## src/rtl/pattern_scan_ctrl.sv

```systemverilog
// Scan sequencer for the serial pattern detector: loads the detector, streams a
// captured word MSB-first, and tallies the detector's (overlapping) match pulses.
module pattern_scan_ctrl #(
  parameter int DATA_W  = 16,
  parameter int PAT_W   = 5,
  parameter int CNT_W   = $clog2(DATA_W + 1),
  parameter int DET_LAT = 1
) (
  input  logic              clk,
  input  logic              reset,
  input  logic              start,
  input  logic [PAT_W-1:0]  pattern_cfg,
  input  logic [DATA_W-1:0] data_in,
  output logic              busy,
  output logic              done,
  output logic              found,
  output logic [CNT_W-1:0]  match_count,
  output logic [CNT_W-1:0]  first_pos,
  output logic              det_load,
  output logic [PAT_W-1:0]  det_pattern,
  output logic              det_serial,
  input  logic              det_patt
);

  typedef enum logic [2:0] {
    S_IDLE,
    S_LOAD,
    S_SHIFT,
    S_DRAIN,
    S_DONE
  } state_t;

  localparam int DRN_W = (DET_LAT > 1) ? $clog2(DET_LAT) : 1;
  localparam logic [CNT_W-1:0] LAST_IDX  = CNT_W'(DATA_W - 1);
  localparam logic [CNT_W-1:0] NO_MATCH  = CNT_W'(DATA_W);
  localparam logic [DRN_W-1:0] LAST_DRN  = DRN_W'(DET_LAT - 1);

  state_t             state_q;
  logic [DATA_W-1:0]  shift_q;
  logic [CNT_W-1:0]   bit_idx_q;
  logic [DRN_W-1:0]   drain_cnt_q;
  logic [DET_LAT-1:0] vld_pipe_q;
  logic [CNT_W-1:0]   idx_pipe_q [DET_LAT];

  logic               busy_q;
  logic               done_q;
  logic               found_q;
  logic [CNT_W-1:0]   match_count_q;
  logic [CNT_W-1:0]   first_pos_q;
  logic               det_load_q;
  logic [PAT_W-1:0]   det_pattern_q;
  logic               det_serial_q;

  // A detector response only counts when it lines up with a real data bit.
  logic hit;
  assign hit = vld_pipe_q[DET_LAT-1] & det_patt;

  // NOTE: one clocked block with non-blocking assignments only; an assignment
  // later in the block overrides an earlier one for the same register.
  always_ff @(posedge clk) begin
    if (reset) begin
      state_q       <= S_IDLE;
      shift_q       <= '0;
      bit_idx_q     <= '0;
      drain_cnt_q   <= '0;
      vld_pipe_q    <= '0;
      for (int k = 0; k < DET_LAT; k++) idx_pipe_q[k] <= '0;
      busy_q        <= 1'b0;
      done_q        <= 1'b0;
      found_q       <= 1'b0;
      match_count_q <= '0;
      first_pos_q   <= '0;
      det_load_q    <= 1'b0;
      det_pattern_q <= '0;
      det_serial_q  <= 1'b0;
    end else begin
      for (int k = 1; k < DET_LAT; k++) begin
        vld_pipe_q[k] <= vld_pipe_q[k-1];
        idx_pipe_q[k] <= idx_pipe_q[k-1];
      end
      vld_pipe_q[0] <= (state_q == S_SHIFT);
      idx_pipe_q[0] <= bit_idx_q;

      if (hit) begin
        match_count_q <= match_count_q + 1'b1;
        if (!found_q) begin
          found_q     <= 1'b1;
          first_pos_q <= idx_pipe_q[DET_LAT-1];
        end
      end

      done_q     <= 1'b0;
      det_load_q <= 1'b0;

      case (state_q)
        S_IDLE: begin
          if (start) begin
            shift_q       <= data_in;
            det_pattern_q <= pattern_cfg;
            bit_idx_q     <= '0;
            match_count_q <= '0;
            found_q       <= 1'b0;
            // Stays at the no-match value unless a match overwrites it.
            first_pos_q   <= NO_MATCH;
            vld_pipe_q    <= '0;
            busy_q        <= 1'b1;
            det_load_q    <= 1'b1;
            det_serial_q  <= 1'b0;
            state_q       <= S_LOAD;
          end
        end

        S_LOAD: begin
          det_serial_q <= shift_q[DATA_W-1];
          shift_q      <= shift_q << 1;
          bit_idx_q    <= '0;
          state_q      <= S_SHIFT;
        end

        S_SHIFT: begin
          if (bit_idx_q == LAST_IDX) begin
            det_serial_q <= 1'b0;
            drain_cnt_q  <= '0;
            state_q      <= S_DRAIN;
          end else begin
            det_serial_q <= shift_q[DATA_W-1];
            shift_q      <= shift_q << 1;
            bit_idx_q    <= bit_idx_q + 1'b1;
          end
        end

        S_DRAIN: begin
          if (drain_cnt_q == LAST_DRN) begin
            done_q  <= 1'b1;
            state_q <= S_DONE;
          end else begin
            drain_cnt_q <= drain_cnt_q + 1'b1;
          end
        end

        S_DONE: begin
          busy_q  <= 1'b0;
          state_q <= S_IDLE;
        end

        default: state_q <= S_IDLE;
      endcase
    end
  end

  assign busy        = busy_q;
  assign done        = done_q;
  assign found       = found_q;
  assign match_count = match_count_q;
  assign first_pos   = first_pos_q;
  assign det_load    = det_load_q;
  assign det_pattern = det_pattern_q;
  assign det_serial  = det_serial_q;

endmodule

```

## config.mk

```make
export PLATFORM = asap7
export DESIGN_NAME = pattern_scan_ctrl
export DESIGN_NICKNAME = d
export VERILOG_FILES = /design/src/rtl/pattern_scan_ctrl.sv
export SDC_FILE = /design/constraint.sdc
export NUM_CORES = 1
export LEC_CHECK = 0
export BUFFER_PORTS_ARGS = -buffer_cell BUFx4_ASAP7_75t_R
export CAP_MARGIN = 20
export CORE_ASPECT_RATIO = 0.5
export CORE_MARGIN = 1.5
export CORE_UTILIZATION = 60
export CORNER = TC
export CTS_BUF_LIST = BUFx8_ASAP7_75t_R
export CTS_CLUSTER_SIZE = 10
export DETAILED_ROUTE_END_ITERATION = 10
export PLACE_DENSITY = 0.95
export SLEW_MARGIN = 15
export SYNTH_ARGS = -nofsm -noshare
export SYNTH_HDL_FRONTEND = slang
export SYNTH_SLANG_ARGS = --single-unit
```

## constraint.sdc

```tcl
# times in ps, capacitances in fF
create_clock -name clk -period 468 [get_ports clk]
set_input_delay 23.4 -clock clk [delete_from_list [all_inputs] [get_ports clk]]
set_output_delay 23.4 -clock clk [all_outputs]
set_load 3 [all_outputs]
```

## asap7_excerpts/config.mk

```make
# Some lines of asap7/config.mk
# A value set with ?= is a default, which the design's own settings replace.
export DONT_USE_CELLS          = *x1p*_ASAP7* *xp*_ASAP7*
export DONT_USE_CELLS          += SDF* ICG*
export IO_PLACER_H             ?= M4
export IO_PLACER_V             ?= M5
export PLACE_DENSITY ?= 0.60
export MIN_ROUTING_LAYER       ?= M2
export MIN_CLK_ROUTING_LAYER   ?= M4
export MAX_ROUTING_LAYER       ?= M7
```

## asap7_excerpts/tech.lef

```lef
# Some lines of asap7/lef/asap7_tech_1x_201209.lef
LAYER M2
  TYPE ROUTING ;
  DIRECTION HORIZONTAL ;
  WIDTH 0.018 ;
  PITCH 0.045 0.036 ;
END M2
LAYER M3
  TYPE ROUTING ;
  DIRECTION VERTICAL ;
  PITCH 0.036 ;
  WIDTH 0.018 ;
END M3
LAYER M4
  TYPE ROUTING ;
  DIRECTION HORIZONTAL ;
  PITCH 0.048 ;
  WIDTH 0.024 ;
END M4
LAYER M5
  TYPE ROUTING ;
  DIRECTION VERTICAL ;
  PITCH 0.048 ;
  WIDTH 0.024 ;
END M5
LAYER M6
  TYPE ROUTING ;
  DIRECTION HORIZONTAL ;
  PITCH 0.064 ;
  WIDTH 0.032 ;
END M6
LAYER M7
  TYPE ROUTING ;
  DIRECTION VERTICAL ;
  PITCH 0.064 ;
  WIDTH 0.032 ;
  TYPE ROUTING ;
  DIRECTION VERTICAL ;
END M7
# Some lines of asap7/lef/asap7sc7p5t_28_R_1x_220121a.lef
SITE asap7sc7p5t
  CLASS CORE ;
  SIZE 0.054 BY 0.270 ;
END asap7sc7p5t
```

## asap7_excerpts/setRC.tcl

```tcl
# Some lines of asap7/setRC.tcl
# kohm/um and fF/um, for estimates until the routed wires are extracted.
set_layer_rc -layer M2 -resistance 4.62311E-02 -capacitance 1.84542E-01
set_layer_rc -layer M3 -resistance 3.63251E-02 -capacitance 1.53955E-01
set_layer_rc -layer M4 -resistance 2.03083E-02 -capacitance 1.89434E-01
set_layer_rc -layer M5 -resistance 1.93005E-02 -capacitance 1.71593E-01
set_layer_rc -layer M6 -resistance 1.18619E-02 -capacitance 1.76146E-01
set_layer_rc -layer M7 -resistance 1.25311E-02 -capacitance 1.47030E-01
set_wire_rc -signal -resistance 3.23151E-02 -capacitance 1.73323E-01
set_wire_rc -clock -resistance 5.13971E-02 -capacitance 1.44549E-01
```

## asap7_excerpts/cells.lib

```liberty
/* Excerpt of the cell library that the flow read, with its values unchanged. Cells: for some kinds
   of gate, the type with the most total area after synthesis of the first run. It also covers part
   of the worst setup path after layout of the first run. Delay tables are given for some arcs of
   that path, cut to the rows and columns near its slews and loads. Of an arc's conditions, only
   those that set its delay on the path are kept. The other tables are samples, cut to their first
   index points. All files have the units and conditions of the first. Everything else is left out.
   */
/* asap7/lib/NLDM/asap7sc7p5t_AO_RVT_TT_nldm_211120.lib.gz */
library (asap7sc7p5t_AO_RVT_TT_nldm_211120) {
  delay_model : table_lookup;
  capacitive_load_unit (1,ff);
  leakage_power_unit : "1pW";
  time_unit : "1ps";
  voltage_unit : "1V";
  input_threshold_pct_fall : 50;
  input_threshold_pct_rise : 50;
  nom_temperature : 25;
  nom_voltage : 0.7;
  output_threshold_pct_fall : 50;
  output_threshold_pct_rise : 50;
  slew_lower_threshold_pct_fall : 10;
  slew_lower_threshold_pct_rise : 10;
  slew_upper_threshold_pct_fall : 90;
  slew_upper_threshold_pct_rise : 90;
  operating_conditions (PVT_0P7V_25C) {
    process : 1;
    temperature : 25;
    voltage : 0.7;
  }
  lu_table_template (delay_template_7x7_x1) {
    variable_1 : input_net_transition;
    variable_2 : total_output_net_capacitance;
  }
  cell (AOI211x1_ASAP7_75t_R) {
    area : 0.17496;
    leakage_power () {
      value : 89.8689;
    }
    pin (Y) {
      direction : output;
      function : "(!A1 * !B * !C) + (!A2 * !B * !C)";
      timing () {
        related_pin : "B";
        timing_sense : negative_unate;
        timing_type : combinational;
        when : "(!A1 * A2 * !C)";
        cell_rise (delay_template_7x7_x1) {
          index_1 ("10, 20");
          index_2 ("0.72, 1.44");
          values ( \
            "14.2052, 18.4741", \
            "16.6929, 21.0094" \
          );
        }
      }
    }
    pin (A1) {
      direction : input;
      capacitance : 0.821352;
    }
    pin (A2) {
      direction : input;
      capacitance : 0.905058;
    }
    pin (B) {
      direction : input;
      capacitance : 0.880672;
    }
    pin (C) {
      direction : input;
      capacitance : 0.96419;
    }
  }
}
/* asap7/lib/NLDM/asap7sc7p5t_OA_RVT_TT_nldm_211120.lib.gz */
library (asap7sc7p5t_OA_RVT_TT_nldm_211120) {
  lu_table_template (delay_template_7x7_x1) {
    variable_1 : input_net_transition;
    variable_2 : total_output_net_capacitance;
  }
  power_lut_template (power_template_7x7_x1) {
    variable_1 : input_transition_time;
    variable_2 : total_output_net_capacitance;
  }
  cell (OA211x2_ASAP7_75t_R) {
    area : 0.11664;
    leakage_power () {
      value : 158.446;
    }
    pin (Y) {
      direction : output;
      function : "(A1 * B * C) + (A2 * B * C)";
      timing () {
        related_pin : "B";
        timing_sense : positive_unate;
        timing_type : combinational;
        when : "(A1 * A2 * C)";
        cell_fall (delay_template_7x7_x1) {
          index_1 ("20, 40");
          index_2 ("1.44, 2.88");
          values ( \
            "40.1358, 44.159", \
            "47.7278, 51.6978" \
          );
        }
      }
      internal_power () {
        related_pin : "C";
        when : "(!A1 * A2 * B)";
        rise_power (power_template_7x7_x1) {
          index_1 ("5, 10");
          index_2 ("1.44, 2.88");
          values ( \
            "0.182451, 0.188444", \
            "0.18054, 0.186668" \
          );
        }
      }
    }
    pin (A1) {
      direction : input;
      capacitance : 0.488092;
    }
    pin (A2) {
      direction : input;
      capacitance : 0.516908;
    }
    pin (B) {
      direction : input;
      capacitance : 0.393812;
    }
    pin (C) {
      direction : input;
      capacitance : 0.404454;
    }
  }
}
/* asap7/lib/NLDM/asap7sc7p5t_SEQ_RVT_TT_nldm_220123.lib */
library (asap7sc7p5t_SEQ_RVT_TT_nldm_220123) {
  lu_table_template (delay_template_7x7) {
    variable_1 : input_net_transition;
    variable_2 : total_output_net_capacitance;
  }
  power_lut_template (passive_power_template_7x1) {
    variable_1 : input_transition_time;
  }
  cell (DFFHQNx1_ASAP7_75t_R) {
    area : 0.2916;
    leakage_power () {
      value : 229.737;
    }
    pin (QN) {
      direction : output;
      function : "IQN";
      timing () {
        related_pin : "CLK";
        timing_sense : non_unate;
        timing_type : rising_edge;
        cell_fall (delay_template_7x7) {
          index_1 ("10, 20, 40");
          index_2 ("2.88, 5.76, 11.52");
          values ( \
            "60.6831, 73.1098, 93.7363", \
            "63.9543, 76.3841, 97.0178", \
            "69.5821, 82.014, 102.663" \
          );
        }
      }
    }
    pin (CLK) {
      direction : input;
      capacitance : 0.474736;
      internal_power () {
        when : "(!D * !QN)";
        fall_power (passive_power_template_7x1) {
          index_1 ("5, 10");
          values ( \
            "0.573837, 0.570405" \
          );
        }
      }
    }
    pin (D) {
      direction : input;
      capacitance : 0.558822;
    }
    ff (IQN,IQNN) {
      clocked_on : "CLK";
      next_state : "!D";
    }
  }
}
/* asap7/lib/NLDM/asap7sc7p5t_SIMPLE_RVT_TT_nldm_211120.lib.gz */
library (asap7sc7p5t_SIMPLE_RVT_TT_nldm_211120) {
  lu_table_template (delay_template_7x7_x1) {
    variable_1 : input_net_transition;
    variable_2 : total_output_net_capacitance;
  }
  cell (NAND2x1_ASAP7_75t_R) {
    area : 0.08748;
    leakage_power () {
      value : 91.2355;
    }
    pin (Y) {
      direction : output;
      function : "(!A) + (!B)";
      timing () {
        related_pin : "B";
        timing_sense : negative_unate;
        timing_type : combinational;
        cell_rise (delay_template_7x7_x1) {
          index_1 ("10, 20");
          index_2 ("23.04, 46.08");
          values ( \
            "98.8044, 189.635", \
            "102.469, 193.251" \
          );
        }
        cell_fall (delay_template_7x7_x1) {
          index_1 ("160, 320");
          index_2 ("0.72, 1.44, 2.88");
          values ( \
            "19.2702, 26.6206, 38.4652", \
            "21.6028, 31.7518, 47.6553" \
          );
        }
      }
    }
    pin (A) {
      direction : input;
      capacitance : 0.990183;
    }
    pin (B) {
      direction : input;
      capacitance : 0.990331;
    }
  }
  cell (XOR2x2_ASAP7_75t_R) {
    area : 0.16038;
    pin (Y) {
      direction : output;
      function : "(A * !B) + (!A * B)";
      timing () {
        related_pin : "B";
        timing_sense : positive_unate;
        timing_type : combinational;
        when : "!A";
        cell_fall (delay_template_7x7_x1) {
          index_1 ("40, 80, 160");
          index_2 ("1.44, 2.88");
          values ( \
            "35.2004, 38.8317", \
            "42.8682, 46.6986", \
            "54.2925, 58.3857" \
          );
        }
      }
    }
    pin (A) {
      direction : input;
      capacitance : 0.920837;
    }
    pin (B) {
      direction : input;
      capacitance : 0.972031;
    }
  }
}
```

Word-level counts from Yosys, hierarchy flattened:

Memory sizes are Yosys's and may differ from the RTL's.
Cells that the tools add are included.

* RAM bits: 5
* output and inout port bits: 20
* bits in registers: 46
* memories kept: 1
* bits of input ports: 25
* logic and storage cells: 79

Memories
* idx_pipe_q: words 1, bits a word 5, read ports 1, clocked after Yosys merged registers in 0, write ports 1, RTL line 43 `logic [CNT_W-1:0] idx_pipe_q [DET_LAT];`

* mux-type cells: 37
* equality and inequality tests: 9
* bitwise operators: 3
* add/sub/neg operators: 3
* reduce and logical (&&, ||, !) cells: 13

Operators with widths (count)
* two-way mux 5 bit: 10
* one-hot mux 16 bit (3 select lines): 1
* two-way mux 16 bit: 2
* two-way mux 1 bit: 16
* one-hot mux 5 bit (3 select lines): 1
* one-hot mux 3 bit (4 select lines): 1
* adder 5 x 1 -> 5 bit (second input constant): 2
* two-way mux 3 bit: 3
* AND reduction 2 bit: 4
* == test 3 x 2 -> 1 bit (second input constant): 2
* inequality test 2 bit (second input constant): 3
* AND reduction 3 bit: 2
* == test 5 x 4 -> 1 bit (second input constant): 1
* OR reduction 5 bit: 1
* one-hot mux 1 bit (2 select lines): 2
* nonzero test 2 bit: 2
* OR reduction 2 bit: 2
* == test 3 x 1 -> 1 bit (second input constant): 1
* == test 3 bit (second input constant): 1
* logical NOT 3 bit: 1
* one-hot mux 1 bit (3 select lines): 1
* nonzero test 3 bit: 1
* inequality test 2 x 1 -> 1 bit (second input constant): 1
* NOT 1 bit: 2
* 2 further kinds: 2

Depth between registers and ports, before layout:

Gate-level depths: netlist of the first run.

* depth in word-level cells: 4
* gate-level depth with buffers: 7
* mapped depth without buffers: 5

Worst setup path after synthesis of the first run:

Ideal clock, no wire load.

* path kind: flip-flop to flip-flop
* start: reg bit_idx_q[1]
* end: reg shift_q[3]
* period minus slack after synthesis: 280.1 ps
* stages on the path, launching flop included: 7
* path slack: 187.9 ps
* arrival time: 259.7 ps
* setup time: 20.4 ps
* buffers on the path: 1
* required time: 447.6 ps
* cells stage by stage: DFFHQNx1 OR3x1 OR3x2 OA21x2 BUFx6f OA211x2 AOI211x1

* longest elaborated chain between the ends: 3

RTL lines
* start: declaration: RTL line 40 `logic [CNT_W-1:0] bit_idx_q;`
* start signal: assignment: RTL line 128 `bit_idx_q <= bit_idx_q + 1'b1;`
* == test 5 x 4 -> 1 bit: RTL line 121 `if (bit_idx_q == LAST_IDX) begin`
* inequality test 2 bit (no line)
* AND reduction 3 bit (no line)
* end signal: assignment: RTL line 98 `shift_q <= data_in;`
* end signal: assignment: RTL line 115 `shift_q <= shift_q << 1;`
* end signal: assignment: RTL line 127 `shift_q <= shift_q << 1;`
* end: declaration: RTL line 39 `logic [DATA_W-1:0] shift_q;`

No other way between the ends.
A chain may end at the register's enable or synchronous reset.

Worst setup path after layout of the first run:

* start: reg state_q[0]
* end: reg shift_q[12]

* longest elaborated chain between the ends: 3
* elaborated cells between the ends (all ways): 8
* classes of those cells: eq/ne (4); mux (1); reduce/logical (3)

RTL lines
* start: declaration: RTL line 38 `state_t state_q;`
* start signal: assignment: RTL line 62 `state_q <= S_IDLE;`
* start signal: assignment: RTL line 109 `state_q <= S_LOAD;`
* start signal: assignment: RTL line 117 `state_q <= S_SHIFT;`
* == test 3 x 2 -> 1 bit (tied with other cells): RTL line 95 `case (state_q)`
* inequality test 2 bit (no line) / nonzero test 3 bit (equally long branches)
* AND reduction 3 bit (no line)

Several ways; a longest one is shown, not always the timed one.

Use of the excerpt's cells after synthesis of the first run:

Cells by type
* DFFHQNx1: count 50, area 14.580 um2
* OA211x2: count 25, area 2.916 um2
* AOI211x1: count 16, area 2.799 um2
* NAND2x1: count 25, area 2.187 um2
* XOR2x2: count 1, area 0.160 um2
* types not in the excerpt (19): count 108, area 8.661 um2
* total: count 225, area 31.303 um2

Slew, load and delay along the final worst setup path of the first run:

Loads are pin plus wire capacitance. Wire resistance can move a delay away from a plain table lookup.

* path kind: flip-flop to flip-flop
* launch clock arrival: 48.7 ps

Arc by arc
* DFFHQNx1: timing arc CLK->QN, edge in and out rise->fall, wire delay to the input 0.0 ps, input transition 18.4 ps, load 5.61 fF, cell delay 75.0 ps, arrival at the output 123.7 ps
* XOR2x2: timing arc B->Y, edge in and out fall->fall, wire delay to the input 0.4 ps, input transition 53.8 ps, load 1.75 fF, cell delay 38.6 ps, arrival at the output 162.7 ps
* NAND2x1: timing arc B->Y, edge in and out fall->rise, wire delay to the input 0.1 ps, input transition 13.7 ps, load 25.64 fF, cell delay 108.3 ps, arrival at the output 271.1 ps
* NAND2x1: timing arc B->Y, edge in and out rise->fall, wire delay to the input 4.0 ps, input transition 245.6 ps, load 0.60 fF, cell delay 19.0 ps, arrival at the output 294.2 ps
* OA211x2: timing arc B->Y, edge in and out fall->fall, wire delay to the input 0.1 ps, input transition 36.0 ps, load 0.93 fF, cell delay 44.8 ps, arrival at the output 339.0 ps
* AOI211x1: timing arc B->Y, edge in and out fall->rise, wire delay to the input 0.1 ps, input transition 17.6 ps, load 0.79 fF, cell delay 16.5 ps, arrival at the output 355.5 ps

* arrival time: 355.6 ps
* required time: 501.0 ps
* path slack: 145.3 ps

==> flow_summary.ini, run 1 <==
[clocking]
cts_max_path_buffers = 2
post_cts_resized = 0
cts_setup_buffers = 0
cts_tree = done
clk_latency_ps = 49
cts_hold_buffers = 0
clkTransAtPathRegs_ps = 19
numCtsBuffers = 5
htreeDepth = 2
cts_num_sinks = 50
root_buffer = BUFx8

[power]
power_frac_comb_pct = 20.6
pwr-share-seq_pct = 51.2
clockPowerShare_pct = 28.2
power_switching_uw = 77.1
total_power_uw = 285
power_density_mw_per_mm2 = 7710
p_leak_nw = 32.4
internal-power_uw = 208
ir_drop_mv = 4.26
p_sw_share_pct = 27.0

[worst_setup_path]
path_max_fanout = 31
critPathArrivalTime_ps = 356
cp-start-kind = flip-flop
endpoint_kind = flip-flop
worstPathRequired_ps = 501
timing_worst_setup_path_type = flip-flop to flip-flop

[timing]
period_minus_slack_ps = 323
final.setup.tns_ps = 0
drv_slew = 0
skew_ps = 2.87
fmaxAchievable_mhz = 3100
rsz0062_at_grt = no
hold_viol = 0
fin_crit_sh_pct = 68.9
relSlewSlack_pct = 23.2
setup_ws_ps = 145
setup_viol = 0
worst_slew_pin_slew_ps = 246

[finish]
drive_gt1_share_pct = 39.1
utilization_pct = 75.0
final_nets = 290
areaGrowthSynthToFinish_pct = 18.3
diodes = 0

[floorplan]
core_area_um2 = 49.3
fp.dieArea_um2 = 107
io_pins = 45
rows = 18
die_h_um = 8.11
start_util_pct = 63.4
die_x_um = 13.2

[drt]
drt_iter0_markers = 57
wirelength_um = 513
drt.antenna.violating_nets = 0
dr.pass1.iters = 2
vias = 2019
viasPerCell = 6.69
wl_per_cell_um = 1.70
drc = 0

[synth]
synthesis.nets = 250
synth_top_area_share_pct = 46.6
postSynthCellCount = 225
synth_most_common_cell = DFFHQNx1
synthTopCellsByCount = DFFHQNx1 (50), INVx1 (30), NAND2x1 (25), OA211x2 (25), AOI211x1 (16)
yosysSeqAreaShare_pct = 46.6
ys_types = 24
async_reset_ff_share_pct = 0
synth_area_um2 = 31.3
yosys_warnings = 1
syn_area_per_cell_um2 = 0.139
synth_area_leaders = DFFHQNx1 (47%), OA211x2 (9.3%), AOI211x1 (8.9%), NAND2x1 (7.0%), OA21x2 (4.2%)
synth_ff_type = DFFHQNx1
synth_top_cell_by_area = DFFHQNx1
ys_seq_elements = 50

[flow_run]
drv_cap = 0

[grt]
grt_busiest_layer = M2
grt_pass1_wl_um = 869
grt_pass1_vias = 1968
grt-ovfl-total = 0
grtUsagem2_pct = 12.7
track_usage_pct = 5.92
grt_use_m4_pct = 2.40
grt_max_degree = 32
use_m3_pct = 11.7

[placed_design]
gp_congestion = 0.483
hpwlAfterDp_um = 381
io_buffers = 44
dp_slack_ps = 150

[worst_hold_path]
hold_class = input port to flip-flop

[status]
outcome = finished, final reports clean
==> cell families after synthesis <==
| kind of cell | after synthesis | share of synthesized area, % |
|---|---|---|
| compound gates | 65 | 26.0 |
| xor+xnor | 3 | 1.54 |
| buf+inv | 41 | 7.08 |
| flops | 50 | 46.6 |
| simple gates | 66 | 18.8 |
==> power groups by stage <==
stage / sequential, mW / clock [mW] / combinational [mW]
2_1_floorplan: 0.150 / 0 / 0.0471
3_3_place_gp: 0.151 / 0 / 0.0580
3_5_place_dp: 0.151 / 0 / 0.0588
4_1_cts: 0.146 / 0.0814 / 0.0591
5_1_grt: 0.146 / 0.0849 / 0.0615
6_report: 0.146 / 0.0806 / 0.0587
==> flip-flops by register name (all words and copies together) (netlist names) <==
signal and cells:
bit_idx_q 5, busy 1, det_load 1, det_pattern 5, det_serial 1, done 1
first_pos 5, found 1, idx_pipe_q 5, match_count 5, shift_q 16, state_q 3
vld_pipe_q 1
==> worst max-delay path, cell delays in order, from the launching register on <==
cell and delay, ps:
DFFHQNx1 75, XOR2x2 39, NAND2x1 108, NAND2x1 19, OA211x2 45, AOI211x1 16
==> layout make-up <==
cell class | instances | area [um^2]
timing repair buffer | 44 | 4.49
tap | 36 | 1.05
fill | 258 | 12.3
sequential | 50 | 14.6
clock buffer | 5 | 0.875
clock inverter | 3 | 0.204
inverter | 30 | 1.31
multi-input combinational | 134 | 14.5
==> per-stage QoR <==
step,std cells,instance area (um^2),hold WS [ps]
2_1_floorplan,225,31.3,39.5
3_3_place_gp,294,35.9,57.1
3_5_place_dp,294,35.9,57.0
4_1_cts,302,37.0,16.1
5_1_grt,302,37.0,15.6
6_report,302,37.0,15.6
==> cell usage in the layout (no fill, tap or decap), types with 2 or more instances in the layout <==
cell type	synthesis	layout
OA211x2	25	25
AOI211x1	16	16
NOR2x1	10	10
BUFx8	0	5
OR2x2	5	5
AO21x1	6	6
INVx1	30	31
XNOR2x2	2	2
AND4x1	2	2
AND2x2	5	5
AND3x1	11	11
DFFHQNx1	50	50
OAI21x1	3	3
OA21x2	13	13
OR3x1	4	4
BUFx4	0	44
OR4x1	2	2
NAND2x1	25	25
==> worst paths after layout <==
check,startpoint,to,slack (ps),depth (start not counted)
setup / recovery,state_q[0]$_SDFFE_PP0P_,shift_q[12]$_SDFFE_PP0P_,145,5
hold / removal,reset,idx_pipe_q[0][0]$_SDFF_PP0_,16,2
setup reg to reg,state_q[0]$_SDFFE_PP0P_,shift_q[12]$_SDFFE_PP0P_,145,5
hold reg to reg,shift_q[7]$_SDFFE_PP0P_,shift_q[7]$_SDFFE_PP0P_,58,1
==> routing by layer <==
metal  vias up  routed length [um]
M7           -                   0
M6           0                   0
M5           0                  23
M4          29                  37
M3          90                 241
M2        1053                 210
M1         847                   -
Note: power is estimated with default switching activity, not from simulation.
==> run 2: changes to the inputs <==
ABC_AREA = 1   (was default)
CORE_UTILIZATION = 53   (was 60)
PLACE_DENSITY = 0.91   (was 0.95)
clock period = 290 ps   (was 468 ps; I/O delays follow)
==> run 2 against run 1 <==
Non-clock buffer count up 10. Critical path depth grew 1. Utilization decreased by 10 points. Synthesized area up 14%. Sequential power up 55%. Synthesized cell count up 24%. Register-to-register slack got worse by 130 ps. Via count up 17%. Cell area increased by 15%. Critical path type unchanged.
==> flow_summary.ini, run 2 <==
[status]
outcome = finished, final reports clean

[drt]
viasPerCell = 6.34
dr.pass1.iters = 2
drc = 0
drt.antenna.violating_nets = 0
wl_per_cell_um = 1.58
drt_iter0_markers = 33
vias = 2364
wirelength_um = 590

[synth]
ys_seq_elements = 50
yosys_warnings = 1
synth_ff_type = DFFHQNx1
ys_types = 23
synthTopCellsByCount = OAI21x1 (53), DFFHQNx1 (50), INVx1 (50)
yosys.area_share.simple_pct = 17.9
synth_most_common_cell = OAI21x1
synth_comb_area_leader = compound AO/OA/AOI/OAI gates
synth_top_cell_by_area = DFFHQNx1
synthesis.nets = 305
synthXorXnorAreaFrac_pct = 1.35
synth_compound_area_share_pct = 31.1
async_reset_ff_share_pct = 0
yosysSeqAreaShare_pct = 41.0
postSynthCellCount = 280
synth_top_area_share_pct = 41.0
synth_area_leaders = DFFHQNx1 (41%), OAI21x1 (17%), AOI21x1 (7.9%), INVx1 (6.1%), NAND2x1 (6.1%)
synth_fa_ha_area_share_pct = 0
syn_area_per_cell_um2 = 0.127
synth_area_um2 = 35.6

[worst_setup_path]
critPathArrivalTime_ps = 309
endpoint_kind = flip-flop
cp-start-kind = flip-flop
r2r_slack_ps = 15
cpPeakStageDelay_ps = 70
crit_chain = INVx1 > AND3x2 > INVx1 > NOR2x2 > OAI21x1 > AOI21x1
crit_path_frequent_cell = INVx1
critPathSlowestCell = DFFHQNx1
timing_worst_setup_path_type = flip-flop to flip-flop
path_max_fanout = 19
worstPathRequired_ps = 324

[clocking]
cts_hold_buffers = 5
cts_setup_buffers = 0
cts_max_path_buffers = 2
cts_tree = done
numCtsBuffers = 5
clk_latency_ps = 49
htreeDepth = 2
cts_num_sinks = 50
root_buffer = BUFx8
post_cts_resized = 0
clkTransAtPathRegs_ps = 19

[timing]
setup_viol = 0
setup_ws_ps = 14.9
rsz0062_at_grt = no
fin_crit_sh_pct = 94.9
period_minus_slack_ps = 275
drv_slew = 0
fin_hold_ws_ps = 9.60
hold_viol = 0
worst_slew_pin_slew_ps = 104
fmaxAchievable_mhz = 3630
relSlewSlack_pct = 67.5
skew_ps = 2.54
final.setup.tns_ps = 0

[power]
total_power_uw = 466
ir_drop_mv = 4.26
power_density_mw_per_mm2 = 11000
p_leak_nw = 37.1

[grt]
grtUsagem2_pct = 12.4
grt_use_m4_pct = 1.89
grt_pass1_vias = 2395
track_usage_pct = 6.08
grt_max_degree = 31
grt_busiest_layer = M3
use_m3_pct = 12.8
grt-ovfl-total = 0
grt_pass1_wl_mm = 1.04

[finish]
mostFrequentLayoutCells = OAI21x1 (53), INVx1 (50), DFFHQNx1 (50)
drive_gt1_share_pct = 24.8
final_common_cell = OAI21x1
fin_area_um2 = 42.5
fin_cells = 373
largest_reg_flops = 16
regMostFlops = shift_q
final_nets = 355
areaGrowthSynthToFinish_pct = 19.4
diodes = 0
utilization_pct = 64.9

[worst_hold_path]
hold_class = input port to flip-flop

[placed_design]
dpl_cell_area_um2 = 40.9
gp_congestion = 0.503
dp_cells = 360
hpwlAfterDp_um = 438
dp_slack_ps = 20.0
io_buffers = 44

[floorplan]
die_x_um = 14.6
fp.dieArea_um2 = 128
start_util_pct = 54.3
rows = 21
die_h_um = 8.80
core_area_um2 = 65.5
io_pins = 45

[flow_run]
drv_cap = 0
==> run 2: changes by cell type in the layout (fill, tap and decap cells not counted), moves of 7 or more <==
cell / change
OA211x2: -25
NOR2x1: +9
OAI21x1: +50
AOI211x1: -16
INVx1: +19
AOI21x1: +23
OA21x2: -7
==> run 2: cell type report <==
class                   instances  area [um^2]
clock buffers                   6         1.05
repair buffers                 54         5.29
well taps                      42         1.22
fillers                       308         23.0
flip-flops and latches         50         14.6
multi-input cells             168         17.9
clock inverters                 2        0.204
inverters                      51         2.25
==> run 2: cell families (layout without fill, tap and decap cells) <==
| group | Yosys count | in the layout |
|---|---|---|
| XOR/XNOR | 3 | 3 |
| flip-flops | 50 | 50 |
| AND/OR/NAND/NOR | 69 | 69 |
| buffers and inverters | 62 | 113 |
| AO/OA/AOI/OAI | 96 | 96 |
==> run 2: report_power, final <==
group	switching [mW]	internal, mW
Combinational	0.0565	0.0366
Clock	0.0707	0.0749
Sequential	0.00771	0.219
==> run 2: worst paths after layout <==
check,endpoint,cells past startpoint,from
min,shift_q[14]$_SDFFE_PP0P_,5,data_in[14]
max reg2reg,shift_q[7]$_SDFFE_PP0P_,6,state_q[1]$_SDFFE_PP0P_
min reg2reg,busy$_SDFFE_PP0P_,1,busy$_SDFFE_PP0P_
max,shift_q[7]$_SDFFE_PP0P_,6,state_q[1]$_SDFFE_PP0P_
==> run 2: routing by layer <==
| metal | vias to the layer above | share of wire, % | wire length [um] |
|---|---|---|---|
| M1 | 998 | - | - |
| M7 | - | 0 | 0 |
| M5 | 0 | 5.6 | 33 |
| M3 | 99 | 49 | 289 |
| M2 | 1228 | 39 | 230 |
| M4 | 39 | 6.1 | 36 |
| M6 | 0 | 0 | 0 |
==> run 2: worst max-delay path, delay by kind of cell (launching register included) <==
kind,cells,cell delay (ps)
AOI/OAI and AO/OA,2,37
DFF,1,70
buffers and inverters,2,51
and+or+nand+nor,2,98
==> run 3: changes to the inputs <==
CORE_UTILIZATION = 37   (was 53)
GPL_TIMING_DRIVEN = 0   (was default)
PLACE_DENSITY = 0.71   (was 0.91)
==> run 3 against run 2 <==
Die area up 31%. Register-to-register slack worse by 2 ps. Sequential share of layout area down 0.96 points. Cell area up 2.9%. Global-route usage down 1.2 points. Utilization down 18 points. Clock skew about the same. First-iteration DRC count down 73%. Combinational power up 4.1%. Maximum frequency down 0.69%. Critical endpoint is now shift_q[8]$_SDFFE_PP0P_.
==> flow_summary.ini, run 3 (synthesis gave the netlist of run 2 again) <==
[floorplan]
core_area_um2 = 93.3
io_pins = 45
rows = 25
start_util_pct = 38.2
die_h_um = 9.94
die_x_um = 16.9
fp.dieArea_um2 = 168

[finish]
utilization_pct = 46.9
drive_gt1_share_pct = 27.6
diodes = 0
final_common_cell = OAI21x1
fin_area_um2 = 43.7
mostFrequentLayoutCells = OAI21x1 (53), INVx1 (50), DFFHQNx1 (50)
largest_reg_flops = 16
areaGrowthSynthToFinish_pct = 22.8
final_nets = 368
regMostFlops = shift_q

[drt]
drt.antenna.violating_nets = 0
drc = 0
dr.pass1.iters = 4
wl_per_cell_um = 1.63
viasPerCell = 6.10
drt_iter0_markers = 9
vias = 2403
wirelength_um = 641

[worst_setup_path]
timing_worst_setup_path_type = flip-flop to flip-flop
cp-start-kind = flip-flop
path_max_fanout = 10
endpoint_kind = flip-flop
critPathArrivalTime_ps = 312
worstPathRequired_ps = 325

[timing]
skew_ps = 2.56
relSlewSlack_pct = 79.0
rsz0062_at_grt = no
fin_crit_sh_pct = 95.5
hold_viol = 0
fmaxAchievable_mhz = 3610
worst_slew_pin_slew_ps = 67.1
setup_viol = 0
fin_hold_ws_ps = 9.53
drv_slew = 0
period_minus_slack_ps = 277

[clocking]
clk_latency_ps = 49
cts_max_path_buffers = 2
htreeDepth = 2
root_buffer = BUFx8
cts_tree = done
clkTransAtPathRegs_ps = 18
cts_num_sinks = 50
numCtsBuffers = 5

[worst_hold_path]
hold_class = input port to flip-flop

[power]
p_leak_nw = 38.7
internal-power_uw = 331
total_power_uw = 461
ir_drop_mv = 2.36
pwr-share-seq_pct = 49.4
power_switching_uw = 130
p_sw_share_pct = 28.1
power_frac_comb_pct = 21.0
power_density_mw_per_mm2 = 10500
clockPowerShare_pct = 29.5

[grt]
grt_pass1_wl_mm = 1.08
grt_pass1_vias = 2403
grt-ovfl-total = 0
grt_max_degree = 15
track_usage_pct = 4.90

[placed_design]
gp_congestion = 0.496
hpwlAfterDp_um = 500
dpl_cell_area_um2 = 41.6
io_buffers = 44

[status]
outcome = finished, final reports clean

[flow_run]
drv_cap = 0
==> run 3: cell types whose count changed in the layout (fill, tap and decap cells not counted) <==
cell    change
INVx5       -2
BUFx4f      +2
BUFx3       +3
BUFx2       +8
INVx2       +2
==> run 3: cell type report <==
class,instances,area [um^2]
Fill cell,448,49.6
Inverter,51,2.26
Sequential cell,50,14.6
Multi-Input combinational cell,168,17.9
Tap cell,50,1.46
Clock inverter,2,0.102
Timing Repair Buffer,56,5.47
Clock buffer,6,1.05
Buffer,11,0.904
==> run 3: repair_timing <==
item / in CTS / in global routing
endpoints found under the hold margin: 5 / 0
endpoints found under the setup margin: 9 / 13
pin swaps: 0 / 1
hold buffers: 5 / 0
resized for setup: 0 / 2
setup buffers: 1 / 6
==> run 3: metrics by stage <==
stage                     setup WS [ps]  TNS [ps]  instances
after floorplan                    15.9         0        280
after global placement            -7.45     -62.2        374
after detailed placement          -8.44     -68.3        374
after CTS                         0.932         0        388
after global routing               3.56         0        394
final                              13.0         0        394
==> run 3: worst paths after layout <==
kind	from	endpoint	slack [ps]	cells past startpoint
worst min-delay path	reset	bit_idx_q[0]$_SDFFE_PP0P_	10	4
worst min register to register	busy$_SDFFE_PP0P_	busy$_SDFFE_PP0P_	63	1
worst max register to register	state_q[1]$_SDFFE_PP0P_	shift_q[8]$_SDFFE_PP0P_	13	7
worst max-delay path	state_q[1]$_SDFFE_PP0P_	shift_q[8]$_SDFFE_PP0P_	13	7
==> run 3: per-layer routing <==
| metal | global-route usage (%) | part of all wire (%) | vias to the layer above | wire length (um) |
|---|---|---|---|---|
| M7 | 0 | 0 | - | 0 |
| M6 | 0 | 0 | 0 | 0 |
| M5 | 1.81 | 4.5 | 0 | 29 |
| M4 | 1.90 | 7.8 | 35 | 50 |
| M3 | 10.1 | 48 | 105 | 310 |
| M2 | 9.92 | 39 | 1239 | 250 |
| M1 | - | - | 1024 | - |
==> run 3: power groups by stage <==
stage / clock, mW / combinational [mW] / sequential, mW
2_1_floorplan: 0 / 0.0724 / 0.234
3_3_place_gp: 0 / 0.0934 / 0.235
3_5_place_dp: 0 / 0.0949 / 0.235
4_1_cts: 0.138 / 0.0970 / 0.228
5_1_grt: 0.144 / 0.102 / 0.228
6_report: 0.136 / 0.0970 / 0.228
==> run 3: critical path: stages, from the launching register on <==
cell,delay (ps)
DFFHQNx1,70
AND2x2,46
OR2x2,29
BUFx2,32
BUFx3,37
OAI21x1,18
NAND2x1,12
AOI21x1,14
